$ cat src/rtl/ram_arb_pkg.sv
// Shared types and defaults for the data-RAM arbiter, the CPU top and the RAM instance.
// Pure declarations: no latency, no flow control.
package ram_arb_pkg;

  localparam int RAM_ADDR_W = 7;
  localparam int RAM_DATA_W = 8;

  typedef enum logic [1:0] {
    ARB_IDLE,
    ARB_WAIT,
    ARB_ACK
  } arb_state_t;

  // Width needed to hold 0..limit; a zero limit still needs one bit.
  function automatic int cnt_width(input int limit);
    return (limit < 1) ? 1 : $clog2(limit + 1);
  endfunction

endpackage

$ cat src/rtl/ram_arb_starve_cnt.sv
// Saturating count of CPU-blocked WAIT cycles; at_limit flags the forced-grant cycle.
// at_limit is combinational from the count register; clr wins over inc.
module ram_arb_starve_cnt
  import ram_arb_pkg::*;
#(
  parameter int STARVE_LIMIT = 8
) (
  input  logic clk,
  input  logic rst,
  input  logic clr,
  input  logic inc,
  output logic at_limit
);

  localparam int CNT_W = cnt_width(STARVE_LIMIT);
  localparam logic [CNT_W-1:0] LIMIT = CNT_W'(STARVE_LIMIT);

  logic [CNT_W-1:0] cnt_q;
  logic [CNT_W-1:0] cnt_d;

  assign at_limit = (cnt_q == LIMIT);

  always_comb begin
    cnt_d = cnt_q;
    if (clr) begin
      cnt_d = '0;
    end else if (inc && !at_limit) begin
      cnt_d = cnt_q + CNT_W'(1);
    end
  end

  always_ff @(posedge clk) begin
    if (!rst) begin
      cnt_q <= '0;
    end else begin
      cnt_q <= cnt_d;
    end
  end

endmodule

$ cat src/rtl/ram_arbiter.sv
// Muxes the single-port data RAM between the CPU (fixed priority) and a req/ack host port.
// Host ack 2 cycles after req, at most STARVE_LIMIT more; cpu_hold freezes the CPU for the forced grant.
module ram_arbiter
  import ram_arb_pkg::*;
#(
  parameter int ADDR_W       = RAM_ADDR_W,
  parameter int DATA_W       = RAM_DATA_W,
  parameter int STARVE_LIMIT = 8
) (
  input  logic              clk,
  input  logic              rst,
  input  logic              cpu_req,
  input  logic              cpu_we,
  input  logic [ADDR_W-1:0] cpu_addr,
  input  logic [DATA_W-1:0] cpu_wdata,
  output logic [DATA_W-1:0] cpu_rdata,
  output logic              cpu_hold,
  input  logic              host_req,
  input  logic              host_we,
  input  logic [ADDR_W-1:0] host_addr,
  input  logic [DATA_W-1:0] host_wdata,
  output logic              host_ack,
  output logic [DATA_W-1:0] host_rdata,
  output logic              host_busy,
  output logic [ADDR_W-1:0] ram_addr,
  output logic [DATA_W-1:0] ram_data,
  output logic              ram_en,
  input  logic [DATA_W-1:0] ram_q
);

  arb_state_t        state_q;
  arb_state_t        state_d;
  logic [DATA_W-1:0] host_rdata_q;
  logic [DATA_W-1:0] host_rdata_d;
  logic              in_wait;
  logic              at_limit;
  logic              host_gnt;
  logic              starve_clr;

  assign in_wait    = (state_q == ARB_WAIT);
  assign host_gnt   = in_wait && (!cpu_req || at_limit);
  // Counting only runs while the host is blocked in WAIT.
  assign starve_clr = !in_wait || host_gnt;

  ram_arb_starve_cnt #(
    .STARVE_LIMIT (STARVE_LIMIT)
  ) u_starve_cnt (
    .clk      (clk),
    .rst      (rst),
    .clr      (starve_clr),
    .inc      (!starve_clr),
    .at_limit (at_limit)
  );

  always_comb begin
    state_d      = state_q;
    host_rdata_d = host_rdata_q;
    case (state_q)
      ARB_IDLE: if (host_req) state_d = ARB_WAIT;
      ARB_WAIT: begin
        if (host_gnt) begin
          state_d = ARB_ACK;
          if (!host_we) host_rdata_d = ram_q;
        end
      end
      ARB_ACK:  state_d = ARB_IDLE;
      default:  state_d = ARB_IDLE;
    endcase
  end

  always_ff @(posedge clk) begin
    if (!rst) begin
      state_q      <= ARB_IDLE;
      host_rdata_q <= '0;
    end else begin
      state_q      <= state_d;
      host_rdata_q <= host_rdata_d;
    end
  end

  // Reset gates the strobes so nothing is written and the CPU is never frozen while rst=0.
  assign cpu_hold   = rst && in_wait && cpu_req && at_limit;
  assign ram_addr   = host_gnt ? host_addr : cpu_addr;
  assign ram_data   = host_gnt ? host_wdata : cpu_wdata;
  assign ram_en     = rst && (host_gnt ? host_we : (cpu_req && cpu_we));
  assign cpu_rdata  = ram_q;
  assign host_ack   = (state_q == ARB_ACK);
  assign host_rdata = host_rdata_q;
  assign host_busy  = (state_q != ARB_IDLE);

endmodule

$ cat config.mk
export PLATFORM = asap7
export DESIGN_NAME = ram_arbiter
export DESIGN_NICKNAME = d
export VERILOG_FILES = /design/src/rtl/ram_arb_pkg.sv /design/src/rtl/ram_arb_starve_cnt.sv /design/src/rtl/ram_arbiter.sv
export SDC_FILE = /design/constraint.sdc
export NUM_CORES = 1
export LEC_CHECK = 0
export BUFFER_PORTS_ARGS = -buffer_cell BUFx2_ASAP7_75t_R
export CORE_ASPECT_RATIO = 0.8
export CORE_UTILIZATION = 43
export CORNER = BC
export CTS_BUF_LIST = BUFx8_ASAP7_75t_R
export DETAILED_ROUTE_END_ITERATION = 6
export GPL_TIMING_DRIVEN = 0
export PLACE_DENSITY = 0.83
export RECOVER_POWER = 100
export SKIP_CTS_REPAIR_TIMING = 1
export SLEW_MARGIN = 20
export SYNTH_ARGS = -nofsm -noshare
export SYNTH_HDL_FRONTEND = slang
export SYNTH_SLANG_ARGS = --single-unit
$ cat constraint.sdc
# times in ps, capacitances in fF
create_clock -name clk -period 195 [get_ports clk]
set_input_delay 29.25 -clock clk [delete_from_list [all_inputs] [get_ports clk]]
set_output_delay 29.25 -clock clk [all_outputs]
set_load 2 [all_outputs]
# Word level (Yosys, flattened, before mapping)
# Index checks and enable logic that the tools add are counted.
# totals
regBits,14
word_cells,35
out_inout_bits,35
# classes
reduce_logical,18
eq_ne,5
n_mux,6
bitwise_logic,2
n_addsub,1
# ops
operator,n
8-bit two-way mux,1
1-bit logical AND,7
7-bit two-way mux,1
"4-bit by 1-bit adder with 4-bit output, second input constant",1
"4-bit == test, second input constant",1
1-bit logical NOT,4
2-bit two-way mux,2
2-bit case mux with 2 select lines,1
3-bit AND reduction,1
"2-bit by 1-bit == test with 1-bit output, second input constant",1
"2-bit == test, second input constant",1
2-bit logical NOT,1
1-bit logical OR,2
"2-bit by 1-bit != test with 1-bit output, second input constant",1
"2-bit != test, second input constant",1
1-bit NOT,2
2-bit AND reduction,1
2-bit nonzero test,1
2-bit OR reduction,1
1-bit two-way mux,1

# Logic depth before layout (Yosys ltp)
# Gate-level depths: netlist of run 1.
# logic_depth
word_depth,6
depth_mapped,7
depth_no_buf,4

# Cells and area by module
# Synthesis of run 1 repeated with hierarchy kept, for this count alone.
# unflattened
cells_unflattened,122
hier_area_um2,13.997
# modules_own_cells
mod,cells_per_inst,area_per_inst_um2,instances,seq_area_each_um2
ram_arbiter,97,10.804,1,2.916
ram_arb_starve_cnt,25,3.193,1,1.166

# Worst setup path after synthesis of run 1
# Ideal clock, no wire load.
# synth_path
kind,register -> output
startpoint,register u_starve_cnt.cnt_q[0]
endpoint,output port ram_addr[3]
required_ps,165.8
slack_ps,21.9
arrival_ps,143.8
stages_incl_launch_ff,6
path_buffers,1
cell_sequence,DFFHQNx1 > AND2x4 > AO31x2 > NAND2x2 > BUFx3 > AO21x2
# synth_via
elab_chain_len,4
# synth_lines
item,line,text
start: declaration,ram_arb_starve_cnt.sv:18,logic [CNT_W-1:0] cnt_q;
start signal: assignment,ram_arb_starve_cnt.sv:36,cnt_q <= cnt_d;
4-bit == test,ram_arb_starve_cnt.sv:21,assign at_limit = (cnt_q == LIMIT);
1-bit logical OR,ram_arbiter.sv:41,assign host_gnt = in_wait && (!cpu_req || at_limit);
1-bit logical AND,ram_arbiter.sv:41,
7-bit two-way mux,ram_arbiter.sv:83,assign ram_addr = host_gnt ? host_addr : cpu_addr;
end: declaration,ram_arbiter.sv:25,"output logic [ADDR_W-1:0] ram_addr,"
# No other way between the ends.

# Worst setup path in the final report of run 1
# layout_path
startpoint,register u_starve_cnt.cnt_q[0]
endpoint,output port ram_en
# layout_via
elab_chain_len,5
# layout_lines
item,line,text
4-bit == test,ram_arb_starve_cnt.sv:21,
1-bit logical OR,ram_arbiter.sv:41,
1-bit logical AND,ram_arbiter.sv:41,
1-bit two-way mux,ram_arbiter.sv:85,assign ram_en = rst && (host_gnt ? host_we : (cpu_req && cpu_we));
1-bit logical AND,ram_arbiter.sv:85,
end: declaration,ram_arbiter.sv:27,"output logic ram_en,"
# No other way between the ends.

==> reports/metrics.yaml, run 1 <==
status:
  status: "finished with violations"
  violations: "setup timing"
global_routing:
  grt.overflow.total: 0
  grt_usage: 0.07959
  grt_first_pass_wirelength_um: 596
  use_m2: 0.1450
  use_m3: 0.1633
  grt_max_degree: 11
  grt_util_m4: 0.03286
  grt_pass1_vias: 1416
  gr-max-usage-layer: "M3"
setup_path:
  cp-start-kind: "register"
  cp-end-kind: "output pin"
  worstPathMaxFanout: 6
  cp.required_ps: 166
  crit_arrival_ps: 187
  crit_type: "register to output pin"
  rrSetupSlack_ps: 27
place:
  hpwl_um: 324.3
  pre_cts_slack_ps: -0.5763
  port_buffers: 78
  gp_congestion: 0.5343
timing:
  max_freq_mhz: 4621
  tightest_slew_ps: 40.34
  hold_viol_final: 0
  fin_crit_ps: 216.4
  slew_headroom: 0.8739
  maxSlewViolCount: 0
  timing.final.crit_share: 1.110
  setup_viol_count_final: 17
  layout_setup_ws_ps: -21.39
  hold_ws_ps: 18.49
  rsz0062_at_grt: "yes"
  fin_setup_tns_ps: -320.7
  clock_skew_ps: 0.8992
synthesis:
  synth.distinct_cells: 23
  synth_flop_cell: "DFFHQNx1"
  syn_inst: 119
  synthTopCellsByArea: "DFFHQNx1 30%, AO21x1 13%, AND3x1 13%"
  yosys_warnings: 1
  synth_top_area_share: 0.2995
  yosysTopAreaCell: "DFFHQNx1"
  synth.cells.most_frequent: "21 x AO21x1, 20 x AND3x1, 14 x DFFHQNx1"
  syn-num-nets: 163
  avgSynthCellArea_sq_um: 0.1146
  synthArstFlopShare: 0
  synth-seq-cells: 14
  syn_area_sq_um: 13.63
  ys_seq_area_frac: 0.2995
  yosysMostFrequentCell: "AO21x1"
routing:
  vias_per_cell: 5.915
  dr_wl_m4_um: 37
  drc: 0
  drt_iter0_markers: 16
  m3_length_um: 190
  ant_nets: 0
  firstDrtPassIters: 3
  wl_per_cell_um: 1.589
  wirelength_um: 391
  vias: 1455
  wl_m2_um: 118
floorplan:
  die_w_um: 8.295
  fp-row-count: 18
  ios: 79
  die_height_um: 7.036
  dieArea_sq_um: 58.36
  core-area_sq_um: 30.44
  start_util: 0.4478
clock_tree:
  tritoncts: "built"
  clkSinkCount: 14
  cts_max_path_buffers: 2
  clk_pin_slew_ps: 9
  h-tree-depth: 1
  cts_inserted_buffers: 3
  clock_latency_ps: 32
  cts_root_buf: "BUFx8"
power_and_ir_drop:
  powerDensity_nw_per_um2: 15140
  vdd.ir_drop.worst_uv: 4833
  power.leakage_nw: 15.05
final_layout:
  final_core_util: 0.7332
  area_growth_pct: 63.75
  layout-drive-gt1-share: 0.6238
  n_fill_cell: 153
  diodes: 0
  fin_nets: 256
worst_hold_path:
  min_path_type: "primary input to register"
job:
  maxCapViolations: 0
==> sequential cells by signal (all words and copies together), names as in the netlist <==
signal,flops
host_rdata,8
u_starve_cnt.cnt_q,4
state_q,2
==> area by class of cell <==
type                            count  area [sq um]  share of cell area
Inverter                           14        0.6415             0.02874
Multi-Input combinational cell     75         7.480              0.3351
Buffer                             16         1.662             0.07446
Timing Repair Buffer               88         6.882              0.3083
Clock buffer                        3        0.5249             0.02351
Sequential cell                    14         4.082              0.1829
Tap cell                           36         1.050             0.04703
==> placed cells by master, fill, tap and decap left out, drive strengths merged <==
master / count
AO31: 1
OR2: 1
NOR2: 2
BUF: 107
AND4: 2
AND2: 6
OR4: 1
OR5: 1
NAND2: 5
AO21: 24
XOR2: 1
DFFHQN: 14
XNOR2: 2
INV: 14
OA211: 8
OAI21: 1
AND3: 20
==> per-stage QoR <==
step / total power (W) / area, sq um / std cells
global route: 0.0003462 / 22.32 / 246
global placement: 0.0002208 / 20.37 / 233
floorplan: 0.0001783 / 13.63 / 119
CTS: 0.0003245 / 20.89 / 236
finish: 0.0003380 / 22.32 / 246
detailed placement: 0.0002222 / 20.37 / 233
==> metal layers <==
metal | vias up | share of wire
M1 | 581 | -
M2 | 707 | 0.30
M3 | 109 | 0.49
M4 | 58 | 0.095
M5 | 0 | 0.11
M6 | 0 | 0
M7 | - | 0
==> power by group <==
part	leakage, nW	switching (W)	internal (W)
sequential	2.30	0.00000157	0.000114
clock	0.457	0.0000346	0.0000696
combinational	12.3	0.0000485	0.0000697
total	15.0	0.0000847	0.000253
==> worst paths after layout <==
check,start,end,cells after the start
worst max-delay path,u_starve_cnt.cnt_q[0]$_SDFFE_PP0P_,ram_en,6
worst min-delay path,ram_q[1],host_rdata[1]$_SDFFE_PN0P_,2
worst max register to register,u_starve_cnt.cnt_q[0]$_SDFFE_PP0P_,host_rdata[0]$_SDFFE_PN0P_,5
worst min register to register,state_q[1]$_SDFFE_PN0P_,state_q[0]$_SDFFE_PN0P_,1
==> worst max-delay path: stages, from the launching register on <==
cell,delay (ps)
DFFHQNx1,45
AND2x4,17
AO31x2,25
BUFx6f,17
AND4x1,22
AO21x2,13
BUFx3,13
==> cells by family after synthesis <==
logic type             count (synthesis)  share of synthesized area
XOR/XNOR                               3                    0.03529
AND/OR/NAND/NOR                       38                     0.2578
AO/OA/AOI/OAI                         34                     0.2513
flip-flops                            14                     0.2995
buffers and inverters                 30                     0.1561
No activity file was read; power rests on OpenSTA's default activity.
==> inputs of run 2 (changes only) <==
- CORE_UTILIZATION: 43 -> 47
- PLACE_DENSITY: 0.83 -> 0.89
- clock period: 195 -> 280 ps (I/O delays scaled with it)
==> run 2 against run 1 <==
  * The flow now finishes without violations
  * Non-clock buffer count fell by 10
  * Clock skew increased by 0.11 ps
  * Sequential power down 31%
  * Critical path depth increased by 2
  * Wire length down 2.6%
  * Count of clock-buffer cells in the layout increased by 1
==> reports/metrics.yaml, run 2 (synthesis results as in run 1) <==
floorplan:
  core-area_sq_um: 27.51
  start_util: 0.4955
  fp-row-count: 17
  die_w_um: 8.021
  dieArea_sq_um: 54.68
  die_height_um: 6.817
  ios: 79
clock_tree:
  tritoncts: "built"
  clkSinkCount: 14
  clock_latency_ps: 33
  cts_max_path_buffers: 2
  clk_pin_slew_ps: 10
  h-tree-depth: 1
  cts_inserted_buffers: 3
  cts_root_buf: "BUFx8"
global_routing:
  grt_pass1_vias: 1419
  grt_max_degree: 11
  grt_first_pass_wirelength_um: 604
  grt_usage: 0.08697
  grt.overflow.total: 0
final_layout:
  largest_reg_flops: 8
  final_common_cell: "BUFx2"
  diodes: 0
  layout-drive-gt1-share: 0.6020
  n_fill_cell: 153
  layout_common_cells: "91 x BUFx2, 21 x AO21x1, 20 x AND3x1"
  fin_nets: 246
  final_core_util: 0.7546
  final_cell_count_no_fill: 235
  seqCellArea_sq_um: 4.082
  multiInputGateArea_sq_um: 7.421
  area_growth_pct: 52.30
setup_path:
  worstPathMaxFanout: 10
  crit_type: "register to output pin"
  cp-end-kind: "output pin"
  cp-start-kind: "register"
  cp.required_ps: 238
  crit_arrival_ps: 210
timing:
  maxSlewViolCount: 0
  slew_headroom: 0.8693
  fin_crit_ps: 251.7
  fin_setup_tns_ps: 0
  hold_viol_final: 0
  rsz0062_at_grt: "no"
  timing.final.crit_share: 0.8988
  hold_ws_ps: 30.88
  max_freq_mhz: 3974
  clock_skew_ps: 1.010
  setup_viol_count_final: 0
  tightest_slew_ps: 41.84
power_and_ir_drop:
  vdd.ir_drop.worst_uv: 4400
  powerDensity_nw_per_um2: 11630
  power.leakage_nw: 13.17
place:
  hpwl_um: 318.4
  port_buffers: 78
  gp_congestion: 0.5184
  placed_cells: 231
routing:
  wirelength_um: 381
  firstDrtPassIters: 3
  drc: 0
  vias_per_cell: 5.945
  ant_nets: 0
  vias: 1397
  wl_per_cell_um: 1.621
  drt_iter0_markers: 10
job:
  maxCapViolations: 0
status:
  status: "finished, final reports clean"
worst_hold_path:
  min_path_type: "primary input to register"
-- run 2: cell count changes in the layout (fill, tap and decap cells not counted) --
cell     change
AND2x2       +1
AND2x4       -1
BUFx12f      -1
BUFx2       +18
BUFx3       -21
BUFx4        -1
BUFx4f       -1
BUFx6f       -4
BUFx8        +1
INVx1        +1
INVx3        -1
-- run 2: critical path, stage by stage, from the launching register on --
cell	delay (ps)
DFFHQNx1	33
BUFx2	22
INVx1	11
AND2x2	19
BUFx2	25
BUFx6f	19
AND3x1	18
AO21x1	12
BUFx2	15
-- run 2: path summary, 6_finish.rpt --
check | from | end | slack [ps] | cells after the start
min | ram_q[4] | host_rdata[4]$_SDFFE_PN0P_ | 31 | 2
max | state_q[0]$_SDFFE_PN0P_ | ram_addr[1] | 28 | 8
max reg2reg | u_starve_cnt.cnt_q[0]$_SDFFE_PP0P_ | host_rdata[6]$_SDFFE_PN0P_ | 113 | 5
min reg2reg | state_q[1]$_SDFFE_PN0P_ | state_q[0]$_SDFFE_PN0P_ | 48 | 1
-- run 2: area by class of cell --
class                      count  area share
buffer                        16     0.06110
clock buffer                   4     0.03371
inverter                      14     0.02949
multi-input combinational     75      0.3574
sequential                    14      0.1966
tap                           34     0.04775
timing repair buffer          78      0.2739
-- run 2: stage by stage --
stage	power [W]	setup slack, ps	cell area, sq um
floorplan	0.0001242	94.17	13.63
global placement	0.0001537	66.86	20.31
detailed placement	0.0001547	64.75	20.31
CTS	0.0002441	36.99	21.01
global route	0.0002469	20.92	20.76
finish	0.0002414	28.35	20.76
-- run 2: layer usage --
metal	global-route usage	routed length [um]	vias up
M7	0	0	-
M6	0	0	0
M5	0.06357	54	0
M4	0.03704	34	53
M3	0.1760	167	116
M2	0.1561	125	666
M1	-	-	562
-- run 2: report_power, final --
group | switching [W] | leakage [nW] | total [W] | internal [W]
Clock | 0.0000268 | 0.609 | 0.0000911 | 0.0000643
Sequential | 0.00000106 | 2.30 | 0.0000804 | 0.0000793
Combinational | 0.0000313 | 10.3 | 0.0000699 | 0.0000386
Total | 0.0000591 | 13.2 | 0.000241 | 0.000182
==> inputs of run 3 (changes only) <==
--- a/config.mk
+++ b/config.mk
@@ -7,5 +7,4 @@
 export LEC_CHECK = 0
 export BUFFER_PORTS_ARGS = -buffer_cell BUFx2_ASAP7_75t_R
-export CORE_ASPECT_RATIO = 0.8
 export CORE_UTILIZATION = 47
 export CORNER = BC
==> constraint.sdc (replaced) <==
# times in ps, capacitances in fF
create_clock -name clk -period 280 [get_ports clk]
set_input_delay 28 -clock clk [delete_from_list [all_inputs] [get_ports clk]]
set_output_delay 28 -clock clk [all_outputs]
set_load 2 [all_outputs]
==> run 3 against run 2 <==
  * Hold slack lost 15 ps
  * Critical path type unchanged
  * Count of clock-buffer cells in the layout is the same
  * Worst setup slack gained 5.1 ps
  * Maximum frequency grew 2.1%
  * Utilization grew 0.40 points
  * Sequential share of layout area is essentially flat
  * Critical path depth is the same
  * Die area shrank 0.26%
  * Clock power grew 0.8%
  * Combinational power shrank 2%
==> reports/metrics.yaml, run 3 (synthesis results as in run 1) <==
global_routing:
  grt_pass1_vias: 1325
  grt_first_pass_wirelength_um: 559
  grt.overflow.total: 0
  grt_max_degree: 11
  grt_usage: 0.08227
clock_tree:
  tritoncts: "built"
  cts_max_path_buffers: 2
  clkSinkCount: 14
  clk_pin_slew_ps: 10
  cts_root_buf: "BUFx8"
  clock_latency_ps: 33
  cts_inserted_buffers: 3
  h-tree-depth: 1
floorplan:
  fp-row-count: 19
  ios: 79
  start_util: 0.4971
  core-area_sq_um: 27.43
  die_w_um: 7.385
  die_height_um: 7.385
  dieArea_sq_um: 54.54
routing:
  wl_m2_um: 121
  dr_wl_m4_um: 78
  wl_per_cell_um: 1.573
  drt_iter0_markers: 18
  highest_layer: "M5"
  ant_nets: 0
  vias_per_cell: 5.678
  wirelength_um: 376
  vias: 1357
  drc: 0
  m3_length_um: 152
  firstDrtPassIters: 3
final_layout:
  final_common_cell: "BUFx2"
  fin_nets: 246
  layout_common_cells: "92 x BUFx2, 21 x AO21x1, 20 x AND3x1"
  largest_reg_flops: 8
  layout-drive-gt1-share: 0.6020
  diodes: 0
  n_fill_cell: 146
  area_growth_pct: 52.62
power_and_ir_drop:
  clkPwrFrac: 0.381
  switching_share: 0.2467
  power.leakage_nw: 13.07
  internal_power_w: 0.0001816
  vdd.ir_drop.worst_uv: 5159
  powerDensity_nw_per_um2: 11590
  p_comb_frac: 0.286
  seq_power_share: 0.334
  p_sw_w: 0.00005948
setup_path:
  cp-end-kind: "output pin"
  crit_type: "register to output pin"
  cp.required_ps: 252
  worstPathMaxFanout: 10
  cp-start-kind: "register"
  crit_arrival_ps: 219
timing:
  max_freq_mhz: 4055
  tightest_slew_ps: 42.23
  fin_crit_ps: 246.6
  rsz0062_at_grt: "no"
  slew_headroom: 0.8680
  maxSlewViolCount: 0
  timing.final.crit_share: 0.8807
  hold_viol_final: 0
  fin_setup_tns_ps: 0
  clock_skew_ps: 0.8420
  setup_viol_count_final: 0
  layout_setup_ws_ps: 33.40
job:
  maxCapViolations: 0
place:
  port_buffers: 78
  gp_congestion: 0.5349
  pre_cts_slack_ps: 87.32
  hpwl_um: 316.2
worst_hold_path:
  min_path_type: "primary input to register"
status:
  status: "finished, final reports clean"
-- run 3: final timing paths --
kind                           start                    endpoint  slack (ps)  cells after the start
max          state_q[0]$_SDFFE_PN0P_                 ram_addr[3]          33                      8
min                         ram_q[3]  host_rdata[3]$_SDFFE_PN0P_          16                      2
max reg2reg  state_q[0]$_SDFFE_PN0P_     state_q[1]$_SDFFE_PN0P_         114                      6
min reg2reg  state_q[1]$_SDFFE_PN0P_     state_q[0]$_SDFFE_PN0P_          50                      1
-- run 3: through the flow --
step	cell area [sq um]	utilization	hold WS [ps]	cells	total power, W
after global routing	20.81	0.7586	16.40	239	0.0002468
after detailed placement	20.43	0.7448	48.19	235	0.0001546
final	20.81	0.7586	16.14	239	0.0002411
after floorplan	13.63	-	39.08	119	0.0001242
after CTS	21.13	0.7703	16.57	239	0.0002447
after global placement	20.43	0.7448	47.11	235	0.0001536
-- run 3: routing by layer --
| metal | track usage | vias up |
|---|---|---|
| M3 | 0.1521 | 106 |
| M6 | 0 | 0 |
| M4 | 0.04070 | 29 |
| M5 | 0.03915 | 0 |
| M7 | 0 | - |
| M1 | - | 562 |
| M2 | 0.1739 | 660 |
-- run 3: power by group through the flow --
stage	Clock [W]	Sequential (W)	Combinational (W)
after detailed placement	0	0.0000826	0.0000720
final	0.0000918	0.0000804	0.0000688
after CTS	0.0000919	0.0000806	0.0000721
after global routing	0.0000948	0.0000804	0.0000716
after floorplan	0	0.0000824	0.0000417
after global placement	0	0.0000825	0.0000711
-- run 3: worst max-delay path, cell delays in order (launching register included) --
cell      delay [ps]
DFFHQNx1          35
BUFx2             23
INVx1             10
AND2x2            18
BUFx2             23
BUFx2             27
AND3x1            17
AO21x2            17
BUFx2             15
-- run 3: area by class of cell --
| class | instances | area, sq um | share of cell area |
|---|---|---|---|
| Buffer | 16 | 1.196 | 0.05746 |
| Inverter | 14 | 0.6124 | 0.02943 |
| Tap cell | 38 | 1.108 | 0.05326 |
| Timing Repair Buffer | 78 | 5.686 | 0.2733 |
| Sequential cell | 14 | 4.082 | 0.1962 |
| Clock buffer | 4 | 0.6998 | 0.03364 |
| Multi-Input combinational cell | 75 | 7.421 | 0.3567 |
